The PDK used here is IHP SG13G2 with a modified .lib file: the timing, capacitance and power values were changed, while the .lef, .gds and wire RC files are unchanged. All results below are for the modified .lib, and differ from what the original PDK gives.

===== src/rtl/hazard_ctrl.sv =====
// hazard_ctrl: pipeline hazard/stall controller.
// Drives the stall and flush controls of the IF/ID, ID/EX and EX/MEM
// registers, sequences branch flushes and data-memory waits, and selects
// operand forwarding sources.
// Optional feature macro: HAZARD_FWD_EN. When it is defined, EX/MEM and
// MEM/WB forwarding is enabled and only load-use conflicts stall. When it
// is undefined, every EX or MEM producer conflict stalls and the forwarding
// selects stay 0.
// Handshake note: the controller has no valid/ready interface. Every
// output is a level that applies to the current cycle only, is computed
// from the registered state and the current inputs, and is held low while
// rst_n is low.
module hazard_ctrl #(
    parameter int FLUSH_CYCLES = 1,
    parameter int REG_ADDR_W   = 5
) (
    input  logic                  clk,
    input  logic                  rst_n,
    input  logic [REG_ADDR_W-1:0] id_rs1_i,
    input  logic [REG_ADDR_W-1:0] id_rs2_i,
    input  logic                  id_rs1_used_i,
    input  logic                  id_rs2_used_i,
    input  logic [REG_ADDR_W-1:0] ex_rd_i,
    input  logic                  ex_write_en_i,
    input  logic                  ex_load_i,
    input  logic [REG_ADDR_W-1:0] mem_rd_i,
    input  logic                  mem_write_en_i,
    input  logic                  branch_taken_i,
    input  logic                  mem_busy_i,
    output logic                  stall_if_o,
    output logic                  stall_id_o,
    output logic                  stall_ex_o,
    output logic                  flush_id_o,
    output logic                  flush_ex_o,
    output logic [1:0]            fwd_a_sel_o,
    output logic [1:0]            fwd_b_sel_o,
    output logic [1:0]            dbg_state
);

    typedef enum logic [1:0] {
        RUN      = 2'd0,
        MEM_WAIT = 2'd1,
        FLUSH    = 2'd2
    } state_t;

    // Value loaded into the counter when a taken branch is seen; the
    // branch cycle itself is the first flushed cycle.
    localparam logic [2:0] CNT_LOAD = 3'(FLUSH_CYCLES - 1);

    state_t     state_q, state_d;
    logic [2:0] cnt_q, cnt_d;

    logic       ex_a, ex_b, mem_a, mem_b;
    logic       data_hazard;
    logic [1:0] fwd_a, fwd_b;
    logic       s_if, s_id, s_ex, f_id, f_ex;

    // A register index of 0 is hardwired to zero and never creates a hazard.
    function automatic logic src_match(input logic used, input logic we,
                                       input logic [REG_ADDR_W-1:0] rd,
                                       input logic [REG_ADDR_W-1:0] src);
        return used && we && (rd != '0) && (rd == src);
    endfunction

    // Source/destination comparisons, hazard detection and forwarding select.
    always_comb begin
        ex_a  = src_match(id_rs1_used_i, ex_write_en_i, ex_rd_i, id_rs1_i);
        ex_b  = src_match(id_rs2_used_i, ex_write_en_i, ex_rd_i, id_rs2_i);
        mem_a = src_match(id_rs1_used_i, mem_write_en_i, mem_rd_i, id_rs1_i);
        mem_b = src_match(id_rs2_used_i, mem_write_en_i, mem_rd_i, id_rs2_i);
`ifdef HAZARD_FWD_EN
        // Only a load in EX cannot be forwarded in time; EX wins over MEM.
        data_hazard = ex_load_i && (ex_a || ex_b);
        fwd_a = ex_a ? 2'd1 : (mem_a ? 2'd2 : 2'd0);
        fwd_b = ex_b ? 2'd1 : (mem_b ? 2'd2 : 2'd0);
`else
        // Without forwarding the consumer waits until the producer has
        // written back: two bubbles from EX, one from MEM.
        data_hazard = ex_a || ex_b || mem_a || mem_b;
        fwd_a = 2'd0;
        fwd_b = 2'd0;
`endif
    end

    // State and flush counter registers.
    always_ff @(posedge clk or negedge rst_n) begin
        if (!rst_n) begin
            state_q <= RUN;
            cnt_q   <= 3'd0;
        end else begin
            state_q <= state_d;
            cnt_q   <= cnt_d;
        end
    end

    // Next-state and control outputs; priority is mem_busy, then branch,
    // then data hazard. MEM_WAIT with memory ready behaves exactly as RUN so
    // a branch held in the stalled EX stage is serviced on that cycle.
    always_comb begin
        state_d = state_q;
        cnt_d   = cnt_q;
        s_if    = 1'b0;
        s_id    = 1'b0;
        s_ex    = 1'b0;
        f_id    = 1'b0;
        f_ex    = 1'b0;
        case (state_q)
            FLUSH: begin
                if (mem_busy_i) begin
                    // Memory wait takes over; the remaining flush is dropped.
                    s_if    = 1'b1;
                    s_id    = 1'b1;
                    s_ex    = 1'b1;
                    state_d = MEM_WAIT;
                    cnt_d   = 3'd0;
                end else if (branch_taken_i) begin
                    f_id    = 1'b1;
                    f_ex    = 1'b1;
                    cnt_d   = CNT_LOAD;
                    state_d = (CNT_LOAD == 3'd0) ? RUN : FLUSH;
                end else begin
                    f_id  = 1'b1;
                    f_ex  = 1'b1;
                    cnt_d = cnt_q - 3'd1;
                    if (cnt_q <= 3'd1) begin
                        state_d = RUN;
                        cnt_d   = 3'd0;
                    end
                end
            end
            default: begin
                if (mem_busy_i) begin
                    s_if    = 1'b1;
                    s_id    = 1'b1;
                    s_ex    = 1'b1;
                    state_d = MEM_WAIT;
                end else if (branch_taken_i) begin
                    f_id    = 1'b1;
                    f_ex    = 1'b1;
                    cnt_d   = CNT_LOAD;
                    state_d = (CNT_LOAD == 3'd0) ? RUN : FLUSH;
                end else if (data_hazard) begin
                    // Hold IF and ID, push a bubble into EX, let EX drain.
                    s_if    = 1'b1;
                    s_id    = 1'b1;
                    f_ex    = 1'b1;
                    state_d = RUN;
                end else begin
                    state_d = RUN;
                end
            end
        endcase
    end

    // All controls are forced inactive while reset is asserted.
    always_comb begin
        stall_if_o  = rst_n & s_if;
        stall_id_o  = rst_n & s_id;
        stall_ex_o  = rst_n & s_ex;
        flush_id_o  = rst_n & f_id;
        flush_ex_o  = rst_n & f_ex;
        fwd_a_sel_o = rst_n ? fwd_a : 2'd0;
        fwd_b_sel_o = rst_n ? fwd_b : 2'd0;
        dbg_state   = state_q;
    end

endmodule


===== config.mk =====
export PLATFORM = ihp-sg13g2
export DESIGN_NAME = hazard_ctrl
export DESIGN_NICKNAME = d
export VERILOG_FILES = /design/src/rtl/hazard_ctrl.sv
export SDC_FILE = /design/constraint.sdc
export NUM_CORES = 1
export LEC_CHECK = 0
export ABC_AREA = 1
export BUFFER_PORTS_ARGS = -buffer_cell sg13g2_buf_1
export CAP_MARGIN = 20
export CORE_AREA = 18 18 81 84
export CTS_BUF_LIST = sg13g2_buf_8
export DETAILED_ROUTE_END_ITERATION = 16
export DIE_AREA = 0 0 99 102
export GPL_TIMING_DRIVEN = 0
export LIB_FILES = /design/modified/sg13g2_stdcell_typ_1p20V_25C.lib
export PLACE_DENSITY_LB_ADDON = 0.12
export SLEW_MARGIN = 20
export SYNTH_ARGS = -nofsm -noshare
export SYNTH_HDL_FRONTEND = slang
export SYNTH_SLANG_ARGS = --single-unit

===== constraint.sdc =====
create_clock -name clk -period 1.3 [get_ports clk]
set_input_delay 0.39 -clock clk [delete_from_list [all_inputs] [get_ports clk]]
set_output_delay 0.39 -clock clk [all_outputs]
set_load 0.005 [all_outputs]

===== ihp-sg13g2_excerpts/config.mk =====
# Some lines of ihp-sg13g2/config.mk
# The design's config.mk overrides what is set with ?=.
export DONT_USE_CELLS += \
sg13g2_lgcp_1 \
sg13g2_sighold \
sg13g2_slgcp_1 \
sg13g2_dfrbp_2
export IO_PLACER_V ?= Metal2
export IO_PLACER_H ?= Metal3
export MIN_ROUTING_LAYER    ?= Metal2
export MAX_ROUTING_LAYER    ?= Metal5

===== ihp-sg13g2_excerpts/tech.lef =====
# Some lines of ihp-sg13g2/lef/sg13g2_tech.lef
LAYER Metal1
  TYPE ROUTING ;
  DIRECTION HORIZONTAL ;
  PITCH 0.42 ;
  WIDTH 0.16 ;
END Metal1
LAYER Metal2
  TYPE ROUTING ;
  DIRECTION VERTICAL ;
  PITCH 0.48 ;
  WIDTH 0.20 ;
END Metal2
LAYER Metal3
  TYPE ROUTING ;
  DIRECTION HORIZONTAL ;
  PITCH 0.42 ;
  WIDTH 0.20 ;
END Metal3
LAYER Metal4
  TYPE ROUTING ;
  DIRECTION VERTICAL ;
  PITCH 0.48 ;
  WIDTH 0.20 ;
END Metal4
LAYER Metal5
  TYPE ROUTING ;
  DIRECTION HORIZONTAL ;
  PITCH 0.42 ;
  WIDTH 0.20 ;
END Metal5
# Some lines of ihp-sg13g2/lef/sg13g2_stdcell.lef
SITE CoreSite
  CLASS CORE ;
  SIZE 0.48 BY 3.78 ;
END CoreSite

===== ihp-sg13g2_excerpts/setRC.tcl =====
# Some lines of ihp-sg13g2/setRC.tcl
# kohm/um and pF/um, for estimates until the routed wires are extracted.
set_layer_rc -layer Metal2 -resistance 2.53519E-03 -capacitance 1.69121E-04
set_layer_rc -layer Metal3 -resistance 1.54329E-03 -capacitance 1.82832E-04
set_layer_rc -layer Metal4 -resistance 6.31424E-04 -capacitance 1.66454E-04
set_layer_rc -layer Metal5 -resistance 6.84051E-04 -capacitance 8.57431E-05
set_wire_rc -signal -resistance 2.07259E-03 -capacitance 1.73072E-04
set_wire_rc -clock -resistance 2.48603E-03 -capacitance 1.44812E-04

===== ihp-sg13g2_excerpts/modified/cells.lib =====
/* modified .lib: these are not the original PDK's values */
/* An excerpt, not the whole library; the values are the modified ones that the flow read. It holds,
   for a selection of cell families, the type with the most total area after synthesis (run 1). Some
   cells of the worst setup path after layout (run 1) are included. Delay tables are given for some
   arcs of that path, cut to the rows and columns near its slews and loads. The other tables are
   samples, cut to their first index points. Everything else is left out. */
/* /design/modified/sg13g2_stdcell_typ_1p20V_25C.lib (modified) */
library (sg13g2_stdcell_typ_1p20V_25C) {
  delay_model : table_lookup;
  capacitive_load_unit (1,pf);
  leakage_power_unit : "1pW";
  time_unit : "1ns";
  voltage_unit : "1V";
  nom_voltage : 1.2;
  power_lut_template (POWER_7x7ds1) {
    variable_1 : input_transition_time;
    variable_2 : total_output_net_capacitance;
  }
  lu_table_template (TIMING_DELAY_7x7ds1) {
    variable_1 : input_net_transition;
    variable_2 : total_output_net_capacitance;
  }
  cell (sg13g2_buf_1) {
    area : 7.2576;
    cell_leakage_power : 99.2853;
    pin (X) {
      direction : "output";
      function : "A";
      max_capacitance : 0.3;
    }
    pin (A) {
      direction : "input";
      capacitance : 0.00192388;
    }
  }
  cell (sg13g2_buf_16) {
    area : 45.36;
    pin (X) {
      direction : "output";
      function : "A";
      max_capacitance : 4.8;
      timing () {
        related_pin : "A";
        timing_sense : positive_unate;
        timing_type : combinational;
        cell_rise (TIMING_DELAY_7x7ds1) {
          index_1 ("0.0186, 0.0966");
          index_2 ("0.001, 0.3744");
          values ( \
            "0.0358205, 0.0831629", \
            "0.0599104, 0.108017" \
          );
        }
      }
    }
    pin (A) {
      direction : "input";
      capacitance : 0.0144924;
    }
  }
  cell (sg13g2_dfrbpq_1) {
    area : 48.9888;
    cell_leakage_power : 827.036;
    pin (Q) {
      direction : "output";
      function : "IQ";
      max_capacitance : 0.3;
      timing () {
        related_pin : "CLK";
        timing_sense : non_unate;
        timing_type : rising_edge;
        cell_rise (TIMING_DELAY_7x7ds1) {
          index_1 ("0.0186, 0.0966, 0.174");
          index_2 ("0.001, 0.0234");
          values ( \
            "0.103166, 0.146227", \
            "0.127963, 0.171403", \
            "0.144904, 0.188265" \
          );
        }
      }
    }
    pin (CLK) {
      direction : "input";
      capacitance : 0.0026312;
    }
    pin (D) {
      direction : "input";
      capacitance : 0.00134864;
    }
    pin (RESET_B) {
      direction : "input";
      capacitance : 0.00483233;
    }
    ff (IQ,IQN) {
      clear : "RESET_B'";
      clocked_on : "CLK";
      next_state : "D";
    }
  }
  cell (sg13g2_inv_1) {
    area : 5.4432;
    cell_leakage_power : 56.0728;
    pin (Y) {
      direction : "output";
      function : "!(A)";
      max_capacitance : 0.3;
      internal_power () {
        related_pin : "A";
        rise_power (POWER_7x7ds1) {
          index_1 ("0.0186, 0.0966");
          index_2 ("0.001, 0.0234");
          values ( \
            "0.00141208, 0.00181585", \
            "0.00141167, 0.00159109" \
          );
        }
      }
    }
    pin (A) {
      direction : "input";
      capacitance : 0.0030395;
    }
  }
  cell (sg13g2_inv_2) {
    area : 7.2576;
    pin (Y) {
      direction : "output";
      function : "!(A)";
      max_capacitance : 0.6;
      timing () {
        related_pin : "A";
        timing_sense : negative_unate;
        timing_type : combinational;
        cell_rise (TIMING_DELAY_7x7ds1) {
          index_1 ("0.0186, 0.0966");
          index_2 ("0.001, 0.0468, 0.078");
          values ( \
            "0.0135902, 0.0640696, 0.0969372", \
            "0.0255843, 0.0963042, 0.13049" \
          );
        }
      }
    }
    pin (A) {
      direction : "input";
      capacitance : 0.00601537;
    }
  }
  cell (sg13g2_nand2_2) {
    area : 10.8864;
    cell_leakage_power : 218.409;
    pin (Y) {
      direction : "output";
      function : "!(A*B)";
      max_capacitance : 0.6;
      timing () {
        related_pin : "B";
        timing_sense : negative_unate;
        timing_type : combinational;
        cell_fall (TIMING_DELAY_7x7ds1) {
          index_1 ("0.0186, 0.0966");
          index_2 ("0.001, 0.0468, 0.078");
          values ( \
            "0.0288442, 0.114539, 0.171722", \
            "0.0493257, 0.146332, 0.20413" \
          );
        }
      }
      internal_power () {
        related_pin : "B";
        rise_power (POWER_7x7ds1) {
          index_1 ("0.0186, 0.0966");
          index_2 ("0.001, 0.0468, 0.078");
          values ( \
            "0.00326196, 0.00354392, 0.00349556", \
            "0.00302393, 0.00331175, 0.00334713" \
          );
        }
      }
    }
    pin (A) {
      direction : "input";
      capacitance : 0.00486471;
    }
    pin (B) {
      direction : "input";
      capacitance : 0.00497042;
    }
  }
  cell (sg13g2_nor2_2) {
    area : 10.8864;
    cell_leakage_power : 124.396;
    pin (Y) {
      direction : "output";
      function : "!(A+B)";
      max_capacitance : 0.3;
      timing () {
        related_pin : "A";
        timing_sense : negative_unate;
        timing_type : combinational;
        cell_rise (TIMING_DELAY_7x7ds1) {
          index_1 ("0.0186, 0.0966, 0.174");
          index_2 ("0.001, 0.0234");
          values ( \
            "0.0397885, 0.107265", \
            "0.0633554, 0.138267", \
            "0.0753363, 0.162337" \
          );
        }
      }
    }
    pin (A) {
      direction : "input";
      capacitance : 0.00539709;
    }
    pin (B) {
      direction : "input";
      capacitance : 0.00521202;
    }
  }
  cell (sg13g2_tielo) {
    area : 7.2576;
    cell_leakage_power : 66.5252;
    pin (L_LO) {
      direction : "output";
      function : "0";
    }
  }
  cell (sg13g2_xnor2_1) {
    area : 14.5152;
    cell_leakage_power : 202.558;
    pin (Y) {
      direction : "output";
      function : "!(A^B)";
      max_capacitance : 0.3;
      timing () {
        related_pin : "A";
        timing_sense : non_unate;
        timing_type : combinational;
        cell_rise (TIMING_DELAY_7x7ds1) {
          index_1 ("0.0186, 0.0966, 0.174");
          index_2 ("0.001, 0.0234");
          values ( \
            "0.0407971, 0.139811", \
            "0.0614534, 0.163937", \
            "0.0742854, 0.184775" \
          );
        }
      }
      internal_power () {
        related_pin : "B";
        rise_power (POWER_7x7ds1) {
          index_1 ("0.0186, 0.0966");
          index_2 ("0.001, 0.0234, 0.039");
          values ( \
            "0.00652282, 0.00649571, 0.00634773", \
            "0.00624633, 0.0063756, 0.00634418" \
          );
        }
      }
    }
    pin (A) {
      direction : "input";
      capacitance : 0.00444121;
    }
    pin (B) {
      direction : "input";
      capacitance : 0.00401976;
    }
  }
}

The following results are with the modified .lib, not the original.
; ---- Word-level counts from Yosys, hierarchy flattened
; Index checks and enable logic that the tools add are counted.
[op_classes]
addsub = 1
n_lt_le_gt_ge = 1
eq_ne = 7
muxes = 23
bitwise = 4
n_reduce_logical = 19
[op_table]
columns = operator, n
row1 = $eq 5x5->1, 4
row2 = $mux 3, 6
row3 = $mux 1, 13
row4 = $logic_and 1x1->1, 12
row5 = $reduce_bool 5->1, 2
row6 = $mux 2, 4
row7 = $and 1x1->1, 4
row8 = $ne 4x4->1 const B, 1
row9 = $le 3x1->1 const B, 1
row10 = $logic_or 1x1->1, 3
row11 = $sub 3x1->3 const B, 1
row12 = $eq 2x2->1 const B, 1
row13 = $ne 2x1->1 const B, 1
row14 = $reduce_and 2->1, 1
row15 = $reduce_bool 2->1, 1
[word_totals]
reg_bits = 5
inputBits = 29
output_inout_bits = 11
elab_cells = 57

; ---- Longest topological paths before layout
; Gate-level depths: netlist (run 1).
[logic_depth]
ltp_word = 11
ltp_mapped = 11
depth_no_buf = 10

; ---- Worst setup path before layout (run 1)
; No wires, ideal clock.
[synth_path]
path_type = input port to output port
start = input mem_write_en_i
end = output stall_if_o
arrival_ns = 0.777
setup_slack_ns = 0.133
stages = 11
path_buffers = 1
cell_sequence = nand2_2 -> inv_1 -> nand2_2 -> nor2_2 -> nand3_1 -> nand2_1 -> nand2_2 -> nand2_2 -> nand2_2 -> nand2_2 -> buf_1
[synth_between]
elab_chain_len = 10
[synth_rtl]
columns = item, line_no
row1 = from (decl), 27  ; input logic mem_write_en_i,
row2 = $logic_and 1x1->1 (3 in series), 62  ; return used && we && (rd != '0) && (rd == src);
row3 = $logic_or 1x1->1, 79  ; data_hazard = ex_a || ex_b || mem_a || mem_b;
row4 = $logic_or 1x1->1 *, 79
row5 = $mux 1 * (4 in series), -
row6 = $and 1x1->1 *, -
row7 = to (decl), 30  ; output logic stall_if_o,
; Every way passes the cells marked *; elsewhere a longest branch is shown, timed or not.

; ---- Worst setup path after layout (run 1)
[layout_path]
start = input id_rs2_used_i
end = output flush_ex_o
[layout_between]
elab_chain_len = 11
[layout_rtl]
columns = item, line_no
row1 = from (decl), 22  ; input logic id_rs2_used_i,
row2 = $logic_and 1x1->1 (3 in series), 62
row3 = $logic_or 1x1->1 (2 in series), 79
row4 = $logic_or 1x1->1 *, 79
row5 = $mux 1 *, 142  ; end else if (data_hazard) begin
row6 = $mux 1 *, 137  ; end else if (branch_taken_i) begin
row7 = $mux 1 *, 132  ; if (mem_busy_i) begin
row8 = $mux 1 *, 107  ; case (state_q)
row9 = $and 1x1->1 *, 161  ; flush_ex_o = rst_n & f_ex;
row10 = to (decl), 34  ; output logic flush_ex_o,
; Marks and branches as above.

; ---- Cells and area after synthesis (run 1), for the excerpt's cell types
[synth_cell_usage]
columns = cell, n, area_um2
row1 = nand2_2, 19, 206.8
row2 = xnor2_1, 10, 145.2
row3 = inv_1, 17, 92.5
row4 = dfrbpq_1, 1, 49.0
row5 = buf_1, 6, 43.5
row6 = inv_2, 6, 43.5
row7 = nor2_2, 4, 43.5
row8 = tielo, 1, 7.3
row9 = other types (6), 38, 339.3
row10 = all cells, 102, 970.7

; ---- Slew, load and delay along the final worst setup path (run 1)
; With extracted wires. A load is pins plus wire; the timer also models wire resistance, so a delay can differ from the table's value at that load.
[layout_launch]
path_type = input port to output port
input_arrival_ns = 0.3900
[layout_arcs]
columns = cell, arc, edges, wire_delay_in_ns, input_slew_ns, load_cap_pF, arc_delay_ns
row1 = buf_16, A->X, rise->rise, 0.0002, 0.0004, 0.0128, 0.0317
row2 = nand2_2, B->Y, rise->fall, 0.0001, 0.0105, 0.0074, 0.0385
row3 = inv_2, A->Y, fall->rise, 0.0001, 0.0276, 0.0061, 0.0208
row4 = nand2_2, B->Y, rise->fall, 0.0000, 0.0160, 0.0079, 0.0410
row5 = nor2_2, A->Y, fall->rise, 0.0001, 0.0305, 0.0045, 0.0542
row6 = nand3_1, B->Y, rise->fall, 0.0000, 0.0406, 0.0034, 0.0646
row7 = nand2_1, B->Y, fall->rise, 0.0000, 0.0461, 0.0057, 0.0433
row8 = nand2_2, A->Y, rise->fall, 0.0000, 0.0348, 0.0068, 0.0391
row9 = nand2_2, A->Y, fall->rise, 0.0001, 0.0298, 0.0102, 0.0318
row10 = buf_1, A->X, rise->rise, 0.0001, 0.0296, 0.0055, 0.0432
row11 = nand2_2, A->Y, rise->fall, 0.0000, 0.0204, 0.0063, 0.0343
row12 = nand2_2, A->Y, fall->rise, 0.0001, 0.0288, 0.0033, 0.0227
row13 = buf_2, A->X, rise->rise, 0.0000, 0.0238, 0.0104, 0.0467
[layout_capture]
arrival_ns = 0.9030
t_required_ns = 0.9100
setup_slack_ns = 0.0070

The following results are with the modified .lib, not the original.
==> impl_metrics.tcl, run 1 <==
set metrics [dict create \
    status "finished, final reports clean" \
    wirelength_mm 2.490 \
    seq_area_sq_um 48.99 \
    rsz0062_at_grt "yes" \
    arrival_ps 900 \
    fill_cells 316 \
    synthMuxAreaShare 0 \
    route.detailed.drc 0 \
    grt_pass1_vias 622 \
    fmax_mhz 773.4 \
    area_growth_pct 45.79 \
    hold_depth 1 \
    cp-end-kind "output port" \
    finalNonFillerCells 140 \
    placed_cells 139 \
    die-height_um 102 \
    routabilityCongestion 0.4885 \
    p_leak_nw 183.4 \
    wl_per_cell_um 17.79 \
    hold_viol_final 0 \
    worstPathMaxFanout 2 \
    synth_compound_area_frac 0 \
    hpwl_mm 2.320 \
    worstSetupPathType "input port to output port" \
    portBuffers 33 \
    worst_slew_pin_slew_ps 92.25 \
    layout_common_cells "nand2_2, nand2_1, buf_2" \
    firstDrtPassIters 4 \
    cp_top_family "simple AND/OR/NAND/NOR gates" \
    hold_slack_ps 463.3 \
    period_needed_ps 1293 \
    coreArea_sq_mm 0.004010 \
    power.density_mw_per_mm2 133.9 \
    path_buf_inv 4 \
    synth_area_leaders "nand2_2, nand2_1, xnor2_1" \
    synth-simple-area-share 0.5626 \
    finalSetupViolCount 0 \
    synth_cells 102 \
    holdCritPathClass "input port to flop" \
    synth_top_area_frac 0.2131 \
    grt_overflow 0 \
    critical-path-max-stage-delay_ps 60 \
    period_share 0.9946 \
    slew_headroom 0.9632 \
    drv_fanout 0 \
    synth_area_per_cell_sq_um 9.517 \
    multiInputGateArea_sq_um 756.6 \
    start_util 0.2421 \
    ys_ff_latch 1 \
    start_kind "input port" \
    finish.utilization 0.3529 \
    diodes 0 \
    p_sw_mw 0.06167 \
    grt_pass1_wl_mm 3.708 \
    nets 171 \
    pwr-share-comb 0.725 \
    dieArea_sq_mm 0.01010 \
    synthXorXnorAreaFrac 0.1944 \
    yosysSeqAreaShare 0.05047 \
    seq-power_mw 0.0519 \
    viasPerCell 4.136 \
    ir_drop_uv 2165 \
    layout-drive-gt1-share 0.4500 \
    synth_comb_area_leader "simple AND/OR/NAND/NOR gates" \
    gr-usage-all-layers 0.03223 \
    synth_area_leader_cell "nand2_2" \
    synth_area_sq_um 970.7 \
    ant_nets 0 \
    ioPinCount 40 \
    final_common_cell "nand2_2" \
    vias 579 \
    hold_end "dbg_state[0]$_DFF_PN0_" \
    cp_slowest_cell "nand3_1" \
    worstPathRequired_ps 910 \
    largest_reg_flops 1 \
    grt_max_degree 5 \
    p_sw_frac 0.3253 \
    seqPwrFrac 0.274 \
    synth.distinct_cells 14 \
    pg_comb_mw 0.138 \
    maxCapViolCount 0 \
    hold_buffers 0 \
    path_cells "buf_16 > nand2_2 > inv_2 > nand2_2 > nor2_2 > nand3_1 > nand2_1 > nand2_2 > nand2_2 > buf_1 > nand2_2 > nand2_2 > buf_2" \
    drt_iter0_markers 20 \
    min_from "mem_busy_i" \
    largestPowerGroup "combinational cells" \
    yosysWarnings 1 \
    internal_power_mw 0.1277 \
    dieWidth_um 99 \
    clkTransAtPathRegs_ps 0 \
    antenna_found_initial 0 \
    crit_path_frequent_cell "nand2_2" \
    tap_cells 0 \
    maxSlewViolCount 0 \
    rows 17 \
]
==> stage by stage <==
stage	area (sq um)	setup slack, ps	power, mW	setup TNS [ps]
after floorplan	999.7	133.1	0.1103	0
after global placement	1239	-24.38	0.1602	-24.38
after detailed placement	1239	-32.56	0.1610	-32.56
after CTS	1301	0.7750	0.1722	0
after global routing	1415	-42.20	0.2055	-85.85
final	1415	7.034	0.1896	0
==> Yosys cell counts, drive strengths merged <==
master,instances
nor2,7
inv,23
xor2,3
nand3,4
nand2,42
xnor2,10
buf,6
tielo,1
nand2b,3
nor4,2
dfrbpq,1
==> repair_timing <==
action / CTS / global route
resized for setup: 22 / 17
pin swaps: 6 / 10
cloned: 0 / 0
setup endpoints to repair: 2 / 3
setup buffers: 0 / 1
==> worst max-delay path by stage <==
stage | from | to | slack (ps) | cells past startpoint
6_report | id_rs2_used_i | flush_ex_o | 7 | 13
5_1_grt | id_rs2_used_i | stall_if_o | -40 | 13
4_1_cts | id_rs2_i[4] | stall_if_o | 0.8 | 13
3_5_place_dp | mem_rd_i[4] | stall_if_o | -30 | 13
3_3_place_gp | mem_rd_i[4] | stall_if_o | -20 | 13
2_1_floorplan | mem_write_en_i | stall_if_o | 130 | 11
==> final cells by class <==
class | count | share of cell area
inverter | 23 | 0.09744
multi-input combinational | 71 | 0.5346
buffer | 6 | 0.03077
tie | 5 | 0.02564
sequential | 1 | 0.03462
timing repair buffer | 34 | 0.2769
==> kinds of logic (layout without fill, tap and decap cells) <==
logic type | after synthesis | after routing
buffers and inverters | 29 | 63
flip-flops | 1 | 1
AND/OR/NAND/NOR | 58 | 58
other | 1 | 5
XOR/XNOR | 13 | 13
==> routing by layer <==
metal	vias up	global-route usage	routed length [um]
Metal1	358	-	-
Metal2	221	0.08792	1581
Metal3	0	0.04534	909
Metal4	0	0	0
Metal5	-	0	0
==> power by group through the flow <==
stage | combinational [mW] | sequential [mW] | clock, mW
5_1_grt | 0.154 | 0.0520 | 0
4_1_cts | 0.120 | 0.0519 | 0
3_5_place_dp | 0.109 | 0.0519 | 0
3_3_place_gp | 0.108 | 0.0519 | 0
2_1_floorplan | 0.0582 | 0.0520 | 0
Note: power is estimated with default switching activity, not from simulation.
==> run 2, diff against run 1 <==
--- a/config.mk
+++ b/config.mk
@@ -14,7 +14,7 @@
 export DIE_AREA = 0 0 99 102
 export GPL_TIMING_DRIVEN = 0
 export LIB_FILES = /design/modified/sg13g2_stdcell_typ_1p20V_25C.lib
-export PLACE_DENSITY_LB_ADDON = 0.12
+export PLACE_DENSITY = 0.51
 export SLEW_MARGIN = 20
 export SYNTH_ARGS = -nofsm -noshare
 export SYNTH_HDL_FRONTEND = slang
The following results are with the modified .lib, not the original.
==> impl_metrics.tcl, run 2 (synthesized netlist as in run 1, its figures left out) <==
set metrics [dict create \
    status "finished with violations" \
    failed_checks "setup timing" \
    fin_total_pwr_mw 0.1957 \
    cp_top_family "simple AND/OR/NAND/NOR gates" \
    fill_cells 291 \
    place_ws_ps -36.03 \
    pwr-share-comb 0.734 \
    setup_slack_ps -14.69 \
    layout-drive-gt1-share 0.4397 \
    cp-end-kind "output port" \
    clkTransAtPathRegs_ps 0 \
    wl_metal2_mm 1.709 \
    wl_per_cell_um 18.48 \
    seqPwrFrac 0.265 \
    multiInputGateArea_sq_um 756.6 \
    gr-usage-all-layers 0.03369 \
    power.density_mw_per_mm2 135.0 \
    finish.utilization 0.3615 \
    vias 605 \
    dieWidth_um 99 \
    grt_pass1_wl_mm 3.873 \
    grt_overflow 0 \
    hpwl_mm 2.308 \
    fmax_mhz 760.6 \
    ioPinCount 40 \
    largestPowerGroup "combinational cells" \
    ant_nets 0 \
    grt_pass1_vias 609 \
    period_share 1.011 \
    seq-power_mw 0.0519 \
    final_common_cell "nand2_2" \
    period_needed_ps 1315 \
    start_kind "input port" \
    routabilityCongestion 0.4894 \
    diodes 0 \
    rsz0062_at_grt "yes" \
    ir_drop_uv 1070 \
    tap_cells 0 \
    largest_reg_flops 1 \
    maxSlewViolCount 0 \
    drt_iter0_markers 24 \
    wirelength_mm 2.606 \
    grt_max_degree 5 \
    die-height_um 102 \
    viasPerCell 4.291 \
    critical-path-max-stage-delay_ps 60 \
    arrival_ps 920 \
    internal_power_mw 0.1324 \
    slew_headroom 0.9630 \
    seq_area_sq_um 48.99 \
    route.metal4.wl_um 0 \
    start_util 0.2421 \
    finalSetupViolCount 2 \
    path_cells "buf_16 > buf_1 > nand2_2 > inv_2 > nand2_2 > nor2_2 > nand3_1 > nand2_1 > nand2_2 > nand2_2 > nand2_2 > nand2_2 > buf_1 > buf_2" \
    p_sw_mw 0.06312 \
    drv_fanout 0 \
    hold_viol_final 0 \
    maxCapViolCount 0 \
    path_buf_inv 5 \
    p_leak_nw 188.4 \
    worst_slew_pin_slew_ps 92.80 \
    setup_tns_ps -28.51 \
    dieArea_sq_mm 0.01010 \
    worstPathRequired_ps 910 \
    crit_path_frequent_cell "nand2_2" \
    cp_slowest_cell "nand3_1" \
    antenna_found_initial 0 \
    layout_common_cells "nand2_2, nand2_1, buf_1" \
    firstDrtPassIters 2 \
    area_growth_pct 49.35 \
    pg_comb_mw 0.144 \
    rows 17 \
    worstPathMaxFanout 2 \
    hold_slack_ps 464.6 \
    coreArea_sq_mm 0.004010 \
    route.detailed.drc 0 \
    nets 172 \
    portBuffers 33 \
    metal3_length_um 896 \
    worstSetupPathType "input port to output port" \
    holdCritPathClass "input port to flop" \
    p_sw_frac 0.3226 \
]
==> run 2: cell count changes in the layout (fill, tap and decap cells not counted) <==
cell / before / now
buf_1: 15 / 18
buf_2: 19 / 15
buf_8: 4 / 6
inv_1: 16 / 15
inv_2: 7 / 8
==> run 2: stage by stage <==
step | instance area [sq um] | std cells
after floorplan | 999.7 | 106
after global placement | 1239 | 139
after detailed placement | 1239 | 139
after CTS | 1343 | 140
after global routing | 1450 | 141
final | 1450 | 141
==> run 2: cell type report <==
type | count | share of cell area
Multi-Input combinational cell | 71 | 0.5219
Inverter | 23 | 0.09637
Buffer | 6 | 0.03004
Sequential cell | 1 | 0.03379
Timing Repair Buffer | 35 | 0.2929
Tie cell | 5 | 0.02503
==> run 2: worst paths after layout <==
path | from | to | cells past startpoint
max | id_rs2_used_i | stall_if_o | 14
min | mem_busy_i | dbg_state[0]$_DFF_PN0_ | 1
max in group asynchronous | rst_n | dbg_state[0]$_DFF_PN0_ | 1
min in group asynchronous | rst_n | dbg_state[0]$_DFF_PN0_ | 1
==> run 2: metal layers <==
layer | track usage | vias up | share of wire
Metal1 | - | 363 | -
Metal3 | 0.04199 | 0 | 0.34
Metal2 | 0.09873 | 242 | 0.66
Metal5 | 0 | - | 0
Metal4 | 0 | 0 | 0
==> run 2: what timing repair did <==
| action | in CTS | in global routing |
|---|---|---|
| pin swaps | 10 | 10 |
| hold buffers | 0 | 0 |
| endpoints found under the setup margin | 2 | 3 |
| gates resized for setup | 25 | 15 |
| setup buffers | 1 | 1 |
==> run 2: power groups by stage <==
stage | Clock [mW] | Combinational (mW) | Sequential (mW)
after CTS | 0 | 0.126 | 0.0519
after detailed placement | 0 | 0.109 | 0.0519
after floorplan | 0 | 0.0582 | 0.0520
after global routing | 0 | 0.159 | 0.0520
after global placement | 0 | 0.107 | 0.0519
